===== src/rtl/hilo_mult_ctrl_if.sv =====
// Operation-request and multiplier-side bus of hilo_mult_ctrl.
//   master : control unit / multiplier side (drives requests and product words)
//   slave  : hilo_mult_ctrl (drives ready, multiplier launch, HI/LO and read results)
// Signals:
//   op_valid/op_sel/rs_val/rt_val : operation request and operands
//   op_ready                      : request accepted on an edge when op_valid && op_ready
//   mul_start/mul_x/mul_y         : launch pulse and held operands to the multiplier
//   mul_high/mul_low              : multiplier product words
//   hi/lo                         : architectural HI/LO registers
//   rd_data/rd_valid              : MFHI/MFLO result and its one-cycle qualifier
//   mult_done                     : one-cycle pulse after HI/LO take a new product
interface hilo_mult_ctrl_if;
  logic        op_valid;
  logic [2:0]  op_sel;
  logic [31:0] rs_val;
  logic [31:0] rt_val;
  logic        op_ready;
  logic        mul_start;
  logic [31:0] mul_x;
  logic [31:0] mul_y;
  logic [31:0] mul_high;
  logic [31:0] mul_low;
  logic [31:0] hi;
  logic [31:0] lo;
  logic [31:0] rd_data;
  logic        rd_valid;
  logic        mult_done;

  modport master (
    output op_valid, op_sel, rs_val, rt_val, mul_high, mul_low,
    input  op_ready, mul_start, mul_x, mul_y, hi, lo, rd_data, rd_valid, mult_done
  );

  modport slave (
    input  op_valid, op_sel, rs_val, rt_val, mul_high, mul_low,
    output op_ready, mul_start, mul_x, mul_y, hi, lo, rd_data, rd_valid, mult_done
  );
endinterface


===== src/rtl/hilo_mult_ctrl.sv =====
// HI/LO register file and sequencer for a fixed-latency signed 32x32 multiplier.
// Accepts MULT/MFHI/MFLO/MTHI/MTLO, launches the multiplier with held operands, captures the
// product on the single cycle it is valid and stalls further ops while a multiply is in flight.
// Ports:
//   clk : system clock, rising edge
//   rst : asynchronous active-low reset
//   bus : hilo_mult_ctrl_if.slave (request handshake, multiplier link, HI/LO, read results)
module hilo_mult_ctrl #(
  parameter int unsigned MUL_LAT = 34
) (
  input  logic             clk,
  input  logic             rst,
  hilo_mult_ctrl_if.slave  bus
);

  localparam logic [2:0] OpMult = 3'b000;
  localparam logic [2:0] OpMfhi = 3'b001;
  localparam logic [2:0] OpMflo = 3'b010;
  localparam logic [2:0] OpMthi = 3'b011;
  localparam logic [2:0] OpMtlo = 3'b100;

  // Counter value of the cycle in which the product is valid.
  localparam logic [5:0] CapCnt = 6'(MUL_LAT);

  typedef enum logic {StIdle, StWait} state_e;

  state_e      state_q, state_d;
  logic [5:0]  cnt_q, cnt_d;
  logic        mul_start_q, mul_start_d;
  logic [31:0] mul_x_q, mul_x_d;
  logic [31:0] mul_y_q, mul_y_d;
  logic [31:0] hi_q, hi_d;
  logic [31:0] lo_q, lo_d;
  logic [31:0] rd_data_q, rd_data_d;
  logic        rd_valid_q, rd_valid_d;
  logic        mult_done_q, mult_done_d;

  always_comb begin
    state_d     = state_q;
    cnt_d       = cnt_q;
    mul_start_d = 1'b0;
    mul_x_d     = mul_x_q;
    mul_y_d     = mul_y_q;
    hi_d        = hi_q;
    lo_d        = lo_q;
    rd_data_d   = rd_data_q;
    rd_valid_d  = 1'b0;
    mult_done_d = 1'b0;

    unique case (state_q)
      StIdle: begin
        if (bus.op_valid) begin
          case (bus.op_sel)
            OpMult: begin
              mul_x_d     = bus.rs_val;
              mul_y_d     = bus.rt_val;
              cnt_d       = 6'd0;
              mul_start_d = 1'b1;
              state_d     = StWait;
            end
            OpMfhi: begin
              rd_data_d  = hi_q;
              rd_valid_d = 1'b1;
            end
            OpMflo: begin
              rd_data_d  = lo_q;
              rd_valid_d = 1'b1;
            end
            OpMthi: hi_d = bus.rs_val;
            OpMtlo: lo_d = bus.rs_val;
            default: ; // unused codes are consumed with no effect
          endcase
        end
      end
      StWait: begin
        // The multiplier clears its outputs one cycle after this, so capture exactly here.
        if (cnt_q == CapCnt) begin
          hi_d        = bus.mul_high;
          lo_d        = bus.mul_low;
          mult_done_d = 1'b1;
          cnt_d       = 6'd0;
          state_d     = StIdle;
        end else begin
          cnt_d = cnt_q + 6'd1;
        end
      end
    endcase
  end

  always_ff @(posedge clk or negedge rst) begin
    if (!rst) begin
      state_q     <= StIdle;
      cnt_q       <= 6'd0;
      mul_start_q <= 1'b0;
      mul_x_q     <= 32'd0;
      mul_y_q     <= 32'd0;
      hi_q        <= 32'd0;
      lo_q        <= 32'd0;
      rd_data_q   <= 32'd0;
      rd_valid_q  <= 1'b0;
      mult_done_q <= 1'b0;
    end else begin
      state_q     <= state_d;
      cnt_q       <= cnt_d;
      mul_start_q <= mul_start_d;
      mul_x_q     <= mul_x_d;
      mul_y_q     <= mul_y_d;
      hi_q        <= hi_d;
      lo_q        <= lo_d;
      rd_data_q   <= rd_data_d;
      rd_valid_q  <= rd_valid_d;
      mult_done_q <= mult_done_d;
    end
  end

  assign bus.op_ready  = (state_q == StIdle);
  assign bus.mul_start = mul_start_q;
  assign bus.mul_x     = mul_x_q;
  assign bus.mul_y     = mul_y_q;
  assign bus.hi        = hi_q;
  assign bus.lo        = lo_q;
  assign bus.rd_data   = rd_data_q;
  assign bus.rd_valid  = rd_valid_q;
  assign bus.mult_done = mult_done_q;

endmodule


===== src/flat_wrapper.sv =====
// flat-port wrapper written by rule: the top's interface ports become plain ports
module hilo_mult_ctrl_flat 
#(
  parameter int unsigned MUL_LAT = 34
)
  (clk, rst, bus_op_valid, bus_op_sel, bus_rs_val, bus_rt_val, bus_mul_high, bus_mul_low, bus_op_ready, bus_mul_start, bus_mul_x, bus_mul_y, bus_hi, bus_lo, bus_rd_data, bus_rd_valid, bus_mult_done);
  hilo_mult_ctrl_if bus_i ();
  input  logic clk;
  input  logic rst;
  input wire logic [$bits(bus_i.op_valid)-1:0] bus_op_valid;
  input wire logic [$bits(bus_i.op_sel)-1:0] bus_op_sel;
  input wire logic [$bits(bus_i.rs_val)-1:0] bus_rs_val;
  input wire logic [$bits(bus_i.rt_val)-1:0] bus_rt_val;
  input wire logic [$bits(bus_i.mul_high)-1:0] bus_mul_high;
  input wire logic [$bits(bus_i.mul_low)-1:0] bus_mul_low;
  output wire logic [$bits(bus_i.op_ready)-1:0] bus_op_ready;
  output wire logic [$bits(bus_i.mul_start)-1:0] bus_mul_start;
  output wire logic [$bits(bus_i.mul_x)-1:0] bus_mul_x;
  output wire logic [$bits(bus_i.mul_y)-1:0] bus_mul_y;
  output wire logic [$bits(bus_i.hi)-1:0] bus_hi;
  output wire logic [$bits(bus_i.lo)-1:0] bus_lo;
  output wire logic [$bits(bus_i.rd_data)-1:0] bus_rd_data;
  output wire logic [$bits(bus_i.rd_valid)-1:0] bus_rd_valid;
  output wire logic [$bits(bus_i.mult_done)-1:0] bus_mult_done;
  assign bus_i.op_valid = bus_op_valid;
  assign bus_i.op_sel = bus_op_sel;
  assign bus_i.rs_val = bus_rs_val;
  assign bus_i.rt_val = bus_rt_val;
  assign bus_i.mul_high = bus_mul_high;
  assign bus_i.mul_low = bus_mul_low;
  assign bus_op_ready = bus_i.op_ready;
  assign bus_mul_start = bus_i.mul_start;
  assign bus_mul_x = bus_i.mul_x;
  assign bus_mul_y = bus_i.mul_y;
  assign bus_hi = bus_i.hi;
  assign bus_lo = bus_i.lo;
  assign bus_rd_data = bus_i.rd_data;
  assign bus_rd_valid = bus_i.rd_valid;
  assign bus_mult_done = bus_i.mult_done;
  hilo_mult_ctrl #(.MUL_LAT(MUL_LAT)) u_core (.clk(clk), .rst(rst), .bus(bus_i));
endmodule

===== config.mk =====
export PLATFORM = ihp-sg13g2
export DESIGN_NAME = hilo_mult_ctrl_flat
export DESIGN_NICKNAME = d
export VERILOG_FILES = /design/src/rtl/hilo_mult_ctrl_if.sv /design/src/rtl/hilo_mult_ctrl.sv /design/src/flat_wrapper.sv
export SDC_FILE = /design/constraint.sdc
export NUM_CORES = 1
export LEC_CHECK = 0
export ABC_AREA = 1
export BUFFER_PORTS_ARGS = -buffer_cell sg13g2_buf_2
export CORE_ASPECT_RATIO = 1.1
export CORE_UTILIZATION = 55
export DETAILED_ROUTE_END_ITERATION = 16
export HOLD_SLACK_MARGIN = 0.15
export PLACE_DENSITY_LB_ADDON = 0.12
export SYNTH_ARGS = -nofsm -noshare
export SYNTH_HDL_FRONTEND = slang
export SYNTH_SLANG_ARGS = --single-unit
export TNS_END_PERCENT = 10

===== constraint.sdc =====
create_clock -name clk -period 2.3 [get_ports clk]
set_input_delay 0.115 -clock clk [delete_from_list [all_inputs] [get_ports clk]]
set_output_delay 0.115 -clock clk [all_outputs]
set_load 0.01 [all_outputs]

==> results of run 1 <==
[stage by stage]
step                      cell area (um^2)  setup WS [ps]  hold WS [ps]  power [uW]  cells
after global routing                 20860          64.34         200.8       13480   1355
final                                20860          209.3         168.9       12960   1355
after CTS                            20860          257.7         150.2       12860   1355
after detailed placement             17130          705.3         292.1        9659   1163
after global placement               17130          769.2         284.4        9595   1163
after floorplan                      14480           1372         212.0        8001    821
[area by class of cell]
class                   instances  area share [%]
clock buffers                  49           7.211
clock inverters                10          0.2609
inverters                      71           1.879
multi-input cells             525           23.90
flip-flops and latches        170           39.92
repair buffers                530           26.82
[kinds of logic after synthesis]
group	after synthesis	synth area share, %
buffers and inverters	126	8.057
AND/OR/NAND/NOR	325	17.82
multiplexers	64	8.019
AO/OA/AOI/OAI	135	8.495
flip-flops	170	57.51
XOR/XNOR	1	0.1002
[layer usage]
metal,GRT usage (%),vias up,share of wire [%]
Metal1,-,3878,-
Metal3,21.01,316,43
Metal2,34.26,3687,50
Metal4,1.782,4,7.0
Metal5,0,-,0.066
[state kept, by name, indices dropped and copies added, names as in the netlist]
| register | count |
|---|---|
| u_core.bus.hi | 32 |
| u_core.bus.mult_done | 1 |
| u_core.bus.rd_valid | 1 |
| u_core.bus.rd_data | 32 |
| u_core.state_q | 1 |
| u_core.bus.mul_start | 1 |
| u_core.cnt_q | 6 |
| u_core.bus.mul_y | 32 |
| u_core.bus.lo | 32 |
| u_core.bus.mul_x | 32 |
[worst reg2reg max path: stages, from the launching register on]
cell and delay (ps):
dfrbpq_1 250, nor3_2 160, nand2_1 60, dlygate4sd3_1 390, nor2_2 170, dlygate4sd3_1 460, nor2_1 50, a21oi_1 60
dlygate4sd3_1 370
[synth_stat cells, drive strengths merged]
| library cell | number | area (um^2) |
|---|---|---|
| nand4 | 1 | 10.89 |
| nand3 | 67 | 607.8 |
| o21ai | 67 | 607.8 |
| mux2 | 64 | 1161 |
| dfrbpq | 170 | 8328 |
| a21o | 1 | 12.70 |
| nand2 | 180 | 1314 |
| nand3b | 1 | 12.70 |
| a22oi | 1 | 10.85 |
| nand2b | 2 | 18.14 |
| nor2 | 40 | 301.2 |
| a21oi | 66 | 598.8 |
| nor3 | 1 | 16.33 |
| xnor2 | 1 | 14.52 |
| nor2b | 33 | 299.4 |
| buf | 55 | 774.7 |
| inv | 71 | 391.9 |
[worst max path at each step]
stage	start	end	slack (ps)	cells after the start
after floorplan	u_core.state_q	u_core.bus.mul_x[0]	1370	7
after global placement	u_core.cnt_q[0]	u_core.bus.hi[7]	770	10
after detailed placement	u_core.cnt_q[0]	u_core.bus.lo[4]	710	10
after CTS	u_core.state_q	u_core.bus.rd_data[0]	260	8
after global routing	u_core.state_q	u_core.bus.rd_data[0]	60	8
final	u_core.state_q	u_core.bus.rd_data[0]	210	8
[power groups by stage]
| stage | Clock (uW) | Sequential [uW] | Combinational (uW) |
|---|---|---|---|
| global route | 3190 | 6750 | 3540 |
| global placement | 0 | 6610 | 2990 |
| CTS | 3050 | 6610 | 3210 |
| detailed placement | 0 | 6620 | 3040 |
| floorplan | 0 | 6700 | 1300 |
| finish | 3060 | 6640 | 3260 |
[timing repair]
action	CTS	global route
resized for setup	0	0
endpoints found under the hold margin	137	0
hold buffers	133	0
==> results_dict.tcl, run 1 <==
set metrics [dict create \
    h-tree-depth 5 \
    worst-path-buf-inv 3 \
    cpPeakStageDelay_ps 460 \
    gp_congestion 0.6038 \
    drive_above_1_share_pct 26.20 \
    synth_nets 955 \
    critPathLaunchType "flip-flop" \
    clkSlewWorstSetupHoldPaths_ps 30 \
    ir_drop_mv 6.759 \
    finalSetupTns_ps 0 \
    grt_pass1_vias 8018 \
    die_x_um 189.7 \
    swShare_pct 25.19 \
    cts_tree "built" \
    violations "fanout limit" \
    fin_crit_ps 2091 \
    synth.cell_area_mm2 0.01448 \
    hpwl_mm 28.42 \
    synth_cells 821 \
    holdCritStartpoint "bus_op_sel[1]" \
    slew_viol_final 0 \
    clk_latency_ps 370 \
    multi_input_area_mm2 0.004986 \
    critPathKind "reg -> reg" \
    numPortBuffers 297 \
    die_y_um 205.2 \
    cts_buffers 49 \
    yosys_warnings 1 \
    regToRegEndpoint "u_core.bus.rd_data[0]" \
    row_count 44 \
    drt-total-wl_mm 40.91 \
    cp_top_family "buffers and inverters" \
    core_area_mm2 0.02563 \
    finClkSkew_ps 7.507 \
    grt_pass1_wl_mm 59.89 \
    powerDensity_mw_per_mm2 621.3 \
    min_to "u_core.bus.rd_data[31]" \
    wl_metal4_mm 2.875 \
    synth_cell_type_count 23 \
    antenna_found_initial 0 \
    initial_core_util_pct 56.51 \
    route.metal3.wl_mm 17.68 \
    clockPowerShare_pct 23.6 \
    reg2reg_setup_slack_ps 210 \
    drt-metal2-wl_mm 20.33 \
    layout_common_cells "buf_2, nand2_1, dfrbpq_1, dlygate4sd3_1, buf_1" \
    ctsRootBufferMaster "buf_8" \
    layout.cells.most_common "buf_2" \
    hp-class "in -> reg" \
    fmax_mhz 478.3 \
    drv_fanout 1 \
    grt_max_degree 17 \
    holdPathStages 4 \
    synth_seq_area_share_pct 57.51 \
    cp_max_fo 7 \
    n_fill_cell 901 \
    path_cells "nor3_2, nand2_1, dlygate4sd3_1, nor2_2, dlygate4sd3_1, nor2_1, a21oi_1, dlygate4sd3_1" \
    synth-seq-cells 170 \
    seqCellArea_mm2 0.008328 \
    critPathCaptureType "flip-flop" \
    seqPwrFrac_pct 51.2 \
    avgSynthCellArea_um2 17.64 \
    status "complete, but fails checks" \
    final_nets 1481 \
    switchingPower_uw 3264 \
    p_leak_uw 0.5146 \
    die_area_mm2 0.03892 \
    via_count 7885 \
    max-slew-margin-rel_pct 83.15 \
    cts_buffer_depth 3 \
    area_growth_pct 44.05 \
    io-pin-count 298 \
    vias_per_cell 5.819 \
    cts.sinks 170 \
    taps 0 \
    drtIter0Drc 588 \
    antennaDiodeCount 0 \
    track_usage_pct 13.84 \
    ant_nets 0 \
    fin_crit_sh_pct 90.90 \
    tightest_slew_ps 422.4 \
    crit_path_top_delay_cell "dlygate4sd3_1" \
    hold_violations 0 \
    worstPathArrival_ps 2340 \
    wl_per_cell_um 30.19 \
    grt_setup_unrepaired "false" \
    intPower_uw 9696 \
    drc 0 \
    first_pass_iters 5 \
    cts_setup_buffers 0 \
    crit_top_cell "dlygate4sd3_1" \
    grt_overflow 0 \
    setup_violations 0 \
    worstReg2RegStart "u_core.state_q" \
    maxCapViolCount 0 \
    critPathRequiredTime_ps 2550 \
    final_core_util_pct 81.40 \
    reg2reg_depth 8 \
    combPwrFrac_pct 25.1 \
]
Note: power is estimated with default switching activity, not from simulation.
==> run 2, diff against run 1 <==
--- a/config.mk
+++ b/config.mk
@@ -7,8 +7,10 @@
 export LEC_CHECK = 0
 export ABC_AREA = 1
 export BUFFER_PORTS_ARGS = -buffer_cell sg13g2_buf_2
+export CELL_PAD_IN_SITES_DETAIL_PLACEMENT = 0
+export CELL_PAD_IN_SITES_GLOBAL_PLACEMENT = 1
 export CORE_ASPECT_RATIO = 1.1
-export CORE_UTILIZATION = 55
+export CORE_UTILIZATION = 43
 export DETAILED_ROUTE_END_ITERATION = 16
 export HOLD_SLACK_MARGIN = 0.15
 export PLACE_DENSITY_LB_ADDON = 0.12
==> run 2 against run 1 <==
Against the previous run:
- the run still ends with fanout limit unresolved
- clock power is essentially flat
- first-iteration DRC count shrank 37%
- via count shrank 6.9%
- sequential power shrank 0.8%
- largest cell class unchanged
- highest routed layer unchanged
==> results_dict.tcl, run 2 (synthesis results as in run 1) <==
set metrics [dict create \
    status "complete, but fails checks" \
    violations "fanout limit" \
    cts.sinks 170 \
    maxCapViolCount 0 \
    first_pass_iters 4 \
    layout_common_cells "buf_2, nand2_1, dfrbpq_1, dlygate4sd3_1, buf_1" \
    drt-total-wl_mm 37.71 \
    powerDensity_mw_per_mm2 612.9 \
    wl_per_cell_um 27.75 \
    final_nets 1485 \
    drv_fanout 1 \
    fmax_mhz 633.7 \
    fin_crit_ps 1578 \
    ctsResizeCount 0 \
    die_x_um 210.0 \
    antennaDiodeCount 0 \
    setup_slack_ps 722.1 \
    track_usage_pct 10.41 \
    numPortBuffers 297 \
    setup_violations 0 \
    grt_max_degree 17 \
    slew_viol_final 0 \
    ctsRootBufferMaster "buf_8" \
    cts_buffer_depth 3 \
    vias_per_cell 5.402 \
    initial_core_util_pct 43.97 \
    drc 0 \
    row_count 50 \
    hold_violations 0 \
    worstReg2RegStart "u_core.cnt_q[0]" \
    holdCritStartpoint "bus_op_valid" \
    hpwl_mm 28.72 \
    critPathRequiredTime_ps 2550 \
    ant_nets 0 \
    min_to "u_core.bus.rd_data[23]" \
    drive_above_1_share_pct 26.49 \
    gp_congestion 0.5991 \
    taps 0 \
    hp-class "in -> reg" \
    cts_buffers 49 \
    reg2reg_depth 11 \
    worstPathArrival_ps 1830 \
    layout.cells.most_common "buf_2" \
    holdPathStages 7 \
    fin_crit_sh_pct 68.61 \
    cts_tree "built" \
    cp_max_fo 8 \
    die_y_um 227.5 \
    h-tree-depth 5 \
    dpl-instance-area_mm2 0.01718 \
    drt-metal2-wl_mm 19.28 \
    core_area_mm2 0.03293 \
    tightest_slew_ps 260.4 \
    wl_metal4_um 902 \
    finClkSkew_ps 5.417 \
    clk_latency_ps 370 \
    die_area_mm2 0.04776 \
    ir_drop_mv 13.34 \
    drtIter0Drc 373 \
    final_design_area_no_fill_mm2 0.02091 \
    place_ws_ps 746.3 \
    critPathLaunchType "flip-flop" \
    grt_pass1_vias 7931 \
    regToRegEndpoint "u_core.bus.hi[18]" \
    p_leak_uw 0.9384 \
    antenna_found_initial 0 \
    final_core_util_pct 63.50 \
    route.metal3.wl_mm 17.48 \
    via_count 7341 \
    grt_pass1_wl_mm 56.56 \
    io-pin-count 298 \
    grt_overflow 0 \
    finalSetupTns_ps 0 \
    critPathKind "reg -> reg" \
    critPathCaptureType "flip-flop" \
    max-slew-margin-rel_pct 89.62 \
    clkSlewWorstSetupHoldPaths_ps 30 \
    area_growth_pct 44.42 \
    grt_setup_unrepaired "false" \
    n_fill_cell 1621 \
    holdWs_ps 172.6 \
    reg2reg_setup_slack_ps 720 \
]
-- run 2: cell types whose count changed in the layout (fill, tap and decap cells not counted) --
cell	previous run	this run
buf_8	33	34
buf_2	299	303
buf_1	98	97
-- run 2: report_power, final --
part / internal, uW / switching [uW] / total, uW
clock network: 2070 / 960 / 3030
registers: 5950 / 636 / 6590
logic: 1660 / 1530 / 3190
-- run 2: timing repair --
| action | 4_1_cts | 5_1_grt |
|---|---|---|
| endpoints found under the setup margin | 0 | 0 |
| setup buffers | 0 | 0 |
| endpoints found under the hold margin | 140 | 0 |
| hold buffers | 133 | 0 |
-- run 2: worst max path at each step --
stage,start,endpoint,depth (start not counted)
after floorplan,u_core.state_q,u_core.bus.mul_x[0],7
after global placement,u_core.cnt_q[0],u_core.bus.hi[19],11
after detailed placement,u_core.cnt_q[0],u_core.bus.hi[17],11
after CTS,u_core.cnt_q[0],u_core.bus.hi[18],11
after global routing,u_core.cnt_q[0],u_core.bus.hi[17],11
final,u_core.cnt_q[0],u_core.bus.hi[18],11
-- run 2: routing by layer --
layer	GRT usage (%)	up-vias	part of all wire, %
Metal1	-	3872	-
Metal2	24.88	3357	51
Metal3	17.18	108	46
Metal4	0.4587	4	2.4
Metal5	0	-	0.11
-- run 2: critical path, stage by stage (launching register included) --
cell      delay (ps)
dfrbpq_1         190
inv_1             60
nand2_1           70
nor2_2            80
nand3_1          200
buf_1            210
nand2_2           80
buf_1            130
buf_1            150
buf_1            170
nand2_1           70
nand2_1           40
-- run 2: per-stage QoR --
stage	total power (uW)	instances
2_1_floorplan	8001	821
6_report	12820	1359
5_1_grt	13440	1359
3_5_place_dp	9693	1167
4_1_cts	12890	1359
3_3_place_gp	9680	1167
-- run 2: area by class of cell --
class                   instances  area (um^2)  share of cell area [%]
multi-input cells             525         4986                   23.84
flip-flops and latches        170         8328                   39.82
clock inverters                10        54.43                  0.2603
inverters                      71        391.9                   1.874
clock buffers                  49         1504                   7.192
repair buffers                534         5648                   27.01
